<file path="src/rtl/keypad_scanner.sv">
// 4x4 matrix keypad scanner: drives one column low at a time, reads the active-low rows,
// debounces whole-frame scans and reports single key presses as a hex code plus a strobe.
module keypad_scanner #(
    parameter int unsigned CLOCKS_PER_COLUMN = 5000,
    parameter int unsigned DEBOUNCE_FRAMES   = 4
) (
    input  logic        clock,
    input  logic        reset,
    input  logic [3:0]  rowsN,
    output logic [3:0]  columnEnableN,
    output logic [3:0]  keyCode,
    output logic        keyStrobe,
    output logic        keyHeld,
    output logic [15:0] keyMap
);

    localparam int unsigned DivW = $clog2(CLOCKS_PER_COLUMN);
    localparam logic [DivW-1:0] DivLast = DivW'(CLOCKS_PER_COLUMN - 1);
    localparam logic [3:0] DebTarget = 4'(DEBOUNCE_FRAMES);

    localparam logic [1:0] IDLE      = 2'd0;
    localparam logic [1:0] CANDIDATE = 2'd1;
    localparam logic [1:0] HELD      = 2'd2;
    localparam logic [1:0] RELEASING = 2'd3;

    logic [3:0]      rows_meta, rows_sync;
    logic [DivW-1:0] div_q;
    logic [1:0]      col_q;
    logic [15:0]     acc_q, acc_d;
    logic            frame_end_q;
    logic            sample;

    logic [1:0]  state_q, state_d;
    logic [3:0]  cnt_q, cnt_d, cnt_inc;
    logic [15:0] cand_q, cand_d;
    logic [3:0]  code_d;
    logic        held_d, strobe_d;
    logic        map_none, map_single;

    function automatic logic [3:0] onehot_index(input logic [15:0] v);
        logic [3:0] idx;
        idx = 4'd0;
        for (int i = 0; i < 16; i++) begin
            if (v[i]) idx = 4'(i);
        end
        return idx;
    endfunction

    // Synchroniser idles at all-ones so a reset looks like "no key down".
    always_ff @(posedge clock or posedge reset) begin
        if (reset) begin
            rows_meta <= 4'hF;
            rows_sync <= 4'hF;
        end else begin
            rows_meta <= rowsN;
            rows_sync <= rows_meta;
        end
    end

    assign sample        = (div_q == DivLast);
    assign columnEnableN = ~(4'b0001 << col_q);

    always_comb begin
        acc_d = acc_q;
        for (int r = 0; r < 4; r++) begin
            acc_d[4 * r + int'(col_q)] = ~rows_sync[r];
        end
    end

    always_ff @(posedge clock or posedge reset) begin
        if (reset) begin
            div_q       <= '0;
            col_q       <= 2'd0;
            acc_q       <= 16'h0000;
            keyMap      <= 16'h0000;
            frame_end_q <= 1'b0;
        end else begin
            frame_end_q <= sample && (col_q == 2'd3);
            if (sample) begin
                div_q <= '0;
                col_q <= col_q + 2'd1;
                acc_q <= acc_d;
                if (col_q == 2'd3) keyMap <= acc_d;
            end else begin
                div_q <= div_q + 1'b1;
            end
        end
    end

    assign map_none   = (keyMap == 16'h0000);
    assign map_single = !map_none && ((keyMap & (keyMap - 16'd1)) == 16'h0000);
    assign cnt_inc    = (cnt_q == DebTarget) ? cnt_q : cnt_q + 4'd1;

    // Evaluated only on the cycle keyMap holds a freshly completed frame.
    always_comb begin
        state_d  = state_q;
        cnt_d    = cnt_q;
        cand_d   = cand_q;
        code_d   = keyCode;
        held_d   = keyHeld;
        strobe_d = 1'b0;
        if (frame_end_q) begin
            case (state_q)
                IDLE: begin
                    if (map_single) begin
                        cand_d = keyMap;
                        cnt_d  = 4'd1;
                        if (DebTarget == 4'd1) begin
                            code_d   = onehot_index(keyMap);
                            strobe_d = 1'b1;
                            held_d   = 1'b1;
                            state_d  = HELD;
                        end else begin
                            state_d = CANDIDATE;
                        end
                    end
                end
                CANDIDATE: begin
                    if (keyMap == cand_q) begin
                        cnt_d = cnt_inc;
                        if (cnt_inc == DebTarget) begin
                            code_d   = onehot_index(cand_q);
                            strobe_d = 1'b1;
                            held_d   = 1'b1;
                            state_d  = HELD;
                        end
                    end else if (map_single) begin
                        cand_d = keyMap;
                        cnt_d  = 4'd1;
                    end else begin
                        cnt_d   = 4'd0;
                        state_d = IDLE;
                    end
                end
                HELD: begin
                    if (map_none) begin
                        cnt_d = 4'd1;
                        if (DebTarget == 4'd1) begin
                            held_d  = 1'b0;
                            state_d = IDLE;
                        end else begin
                            state_d = RELEASING;
                        end
                    end
                end
                default: begin
                    if (map_none) begin
                        cnt_d = cnt_inc;
                        if (cnt_inc == DebTarget) begin
                            held_d  = 1'b0;
                            state_d = IDLE;
                        end
                    end else begin
                        state_d = HELD;
                    end
                end
            endcase
        end
    end

    always_ff @(posedge clock or posedge reset) begin
        if (reset) begin
            state_q   <= IDLE;
            cnt_q     <= 4'd0;
            cand_q    <= 16'h0000;
            keyCode   <= 4'd0;
            keyHeld   <= 1'b0;
            keyStrobe <= 1'b0;
        end else begin
            state_q   <= state_d;
            cnt_q     <= cnt_d;
            cand_q    <= cand_d;
            keyCode   <= code_d;
            keyHeld   <= held_d;
            keyStrobe <= strobe_d;
        end
    end

endmodule
</file>
<file path="config.mk">
export PLATFORM = asap7
export DESIGN_NAME = keypad_scanner
export DESIGN_NICKNAME = d
export VERILOG_FILES = /design/src/rtl/keypad_scanner.sv
export SDC_FILE = /design/constraint.sdc
export NUM_CORES = 1
export LEC_CHECK = 0
export CORE_ASPECT_RATIO = 0.6
export CORE_UTILIZATION = 23
export CORNER = TC
export CTS_CLUSTER_SIZE = 8
export DETAILED_ROUTE_END_ITERATION = 16
export DONT_BUFFER_PORTS = 1
export GPL_TIMING_DRIVEN = 0
export MAX_ROUTING_LAYER = M5
export PLACE_DENSITY_LB_ADDON = 0.1
export SLEW_MARGIN = 5
export SYNTH_ARGS = -nofsm -noshare
export SYNTH_HDL_FRONTEND = slang
export SYNTH_SLANG_ARGS = --single-unit
</file>
<file path="constraint.sdc">
# times in ps, capacitances in fF
create_clock -name clock -period 370 [get_ports clock]
set_clock_uncertainty 20 [all_clocks]
set_input_delay 55.5 -clock clock [delete_from_list [all_inputs] [get_ports clock]]
set_output_delay 55.5 -clock clock [all_outputs]
set_load 5 [all_outputs]
</file>
==> flow_summary.ini <==
[outcome]
status = complete, but fails checks
violations = setup timing

[synth]
synthArstFlopShare_pct = 100
synth-seq-area-share_pct = 48.6
synth_cell_types = 34
netlist_area_sq_um = 62.4
syn_area_per_cell_sq_um = 0.153
synth_flop_cell = DFFASRHQNx1
ys_seq_elements = 80
synth_cells = 409
yosysWarnings = 1

[critical_path]
cpPeakStageDelay_ps = 75
cp_common_cell = OR5x1
arrival_ps = 450
path_max_fanout = 6
critical_path_buf_inv_count = 3
end_kind = register
cpLargestDelayFamily = simple AND/OR/NAND/NOR gates
cp.required_ps = 401
reg2regPathDepth = 10
reg2reg_to = cand_q[13]$_DFFE_PP0P_
critical_path_class = reg2reg
path_cells = BUFx3 -> AND4x2 -> AND4x1 -> AOI221x1 -> OR5x1 -> OR5x1 -> BUFx6f -> BUFx4f -> NAND2x1 -> OA21x2
reg2reg_from = keyMap[4]$_DFFE_PP0P_
r2r_setup_slack_ps = -49
slowest_stage = DFFASRHQNx1
cp-start-kind = register
startpoint = keyMap[4]$_DFFE_PP0P_

[power_and_ir_drop]
p_sw_mw = 0.109
p_per_area_nw_per_um2 = 4190
power_frac_comb_pct = 5.7
ir_drop_mv = 1.54
cell_internal_pwr_mw = 0.205
share_seq_of_total_power_pct = 47.1
switching_share_pct = 34.6
p_clk_share_pct = 47.2
p_leak_nw = 67.9

[final_layout]
nets = 548
nFillCells = 1198
layout_common_cells = 80 x DFFASRHQNx1, 80 x TIEHIx1, 45 x INVx1
drive_above_1_share_pct = 35.9
syn2layout_area_growth_pct = 20.1
antennaDiodeCount = 0

[drt]
num_vias = 4176
wl_per_cell_um = 2.20
m2_length_um = 704
drt_iter0_markers = 98
wl_m4_um = 92
dr.pass1.iters = 4
via_per_inst = 6.55
post-route-drc-count = 0
wl_mm = 1.40
ant_nets = 0
wl_m3_um = 557

[global_routing]
grt_pass1_wl_mm = 2.13
track_usage_pct = 6.68
grt-ovfl-total = 0
grt_max_degree = 38
grt_pass1_vias = 3663

[clocking]
clkLatencyLatePin_ps = 68
cts_buffer_depth = 2
htreeDepth = 3
cts_inserted_buffers = 9
cts_tree = done
cts-root-buf = BUFx4
cts.sinks = 80
clk_pin_slew_worst_paths_ps = 26

[timing]
post-route-period-util_pct = 113
slew_viol_final = 0
fin_tns_setup_ps = -796
hold_viol = 0
tightest_slew_ps = 79.8
period_needed_ps = 419
rsz0062_at_grt = true
setup_violations = 23
layout_setup_ws_ps = -49.5
fmax_mhz = 2380
relSlewSlack_pct = 75.1

[min_path]
hold_path_class = in2async

[floorplan]
start_util_pct = 23.7
chipWidth_um = 23.3
die_h_um = 14.8
rows = 46
ios = 32
fp.dieArea_sq_um = 343
core-area_sq_um = 264

[placed_design]
globalplace.congestion = 0.596
portBuffers = 0
dp_slack_ps = -67.9
hpwl_mm = 1.03

[run]
maxCapViolCount = 0
registers in the layout, summed over array words and instances, names as in the netlist, 2 cells and up:
register,count
state_q,2
acc_q,12
div_q,13
keyMap,16
cand_q,16
rows_sync,4
cnt_q,4
col_q,2
keyCode,4
rows_meta,4
cell usage after synthesis (4+ instances only):
library cell,n,area (sq um)
AND2x2,11,0.962
AND3x1,9,0.787
AND4x1,11,1.12
AND5x1,5,0.583
AO21x1,13,1.14
AOI21x1,8,0.933
AOI22x1,13,1.90
BUFx2,16,1.17
DFFASRHQNx1,80,30.3
INVx1,49,2.14
NAND2x1,42,3.67
NOR2x1,14,1.22
OA211x2,9,1.05
OA21x2,43,4.39
OAI21x1,8,0.933
OR2x2,9,0.787
OR3x1,10,0.875
OR5x1,9,1.05
XNOR2x2,4,0.642
XOR2x2,21,3.37
layout make-up:
cell class              count  area [sq um]  share of cell area, %
tie cells                  80          3.50                   4.67
inverters                  51          2.33                   3.11
clock inverters             5         0.408                  0.544
flip-flops and latches     80          30.3                   40.4
multi-input cells         254          28.0                   37.4
clock buffers              10         0.991                   1.32
plain buffers              22          2.22                   2.96
repair buffers             44          4.49                   5.99
well taps                  92          2.68                   3.58
worst register-to-register path, stage by stage (launching register included):
cell and delay, ps:
DFFASRHQNx1 75, BUFx3 27, AND4x2 39, AND4x1 38, AOI221x1 15, OR5x1 50, OR5x1 52, BUFx6f 25
BUFx4f 26, NAND2x1 13, OA21x2 24
per-layer routing:
layer	vias up	global-route usage (%)	share of wire, %
M4	41	2.02	6.6
M2	2434	13.7	50
M5	0	1.59	3.4
M6	0	-	0
M7	-	-	0
M1	1567	-	-
M3	134	8.10	40
through the flow:
| step | total power [mW] | std cells | util, % | hold WS, ps | instance area (sq um) |
|---|---|---|---|---|---|
| after detailed placement | 0.168 | 582 | 26.5 | 25.2 | 69.7 |
| after CTS | 0.320 | 627 | 27.9 | 5.53 | 73.5 |
| after floorplan | 0.163 | 488 | - | 25.1 | 66.1 |
| after global placement | 0.164 | 580 | 26.1 | 25.2 | 68.8 |
| final | 0.314 | 638 | 28.4 | 8.84 | 75.0 |
| after global routing | 0.328 | 638 | 28.4 | 4.28 | 75.0 |
worst max path at each step:
stage	depth (start not counted)	endpoint
global placement	9	cand_q[3]$_DFFE_PP0P_
CTS	10	cand_q[1]$_DFFE_PP0P_
finish	10	cand_q[13]$_DFFE_PP0P_
floorplan	9	cand_q[6]$_DFFE_PP0P_
detailed placement	9	cand_q[1]$_DFFE_PP0P_
global route	9	cand_q[3]$_DFFE_PP0P_
cells by family after synthesis:
family	Yosys count	share of synthesized area [%]
adder cells (fa/ha/maj)	2	0.420
flip-flops	80	48.6
AO/OA/AOI/OAI	99	17.7
AND/OR/NAND/NOR	128	19.5
buffers and inverters	74	7.31
XOR/XNOR	25	6.42
other	1	0.0701
power by group through the flow:
stage               Clock [mW]  Combinational, mW  Sequential [mW]
floorplan                    0            0.00997            0.153
global placement             0             0.0113            0.153
detailed placement           0             0.0145            0.153
CTS                      0.154             0.0180            0.148
global route             0.161             0.0194            0.148
finish                   0.148             0.0178            0.148
timing repair:
item,4_1_cts,5_1_grt
endpoints found under the setup margin,17,28
gates resized for setup,1,7
setup buffers,11,10
cloned,0,2
pin swaps,6,13
hold buffers,19,0
hold endpoints to repair,47,0
Power figures use the tool's default switching activity.
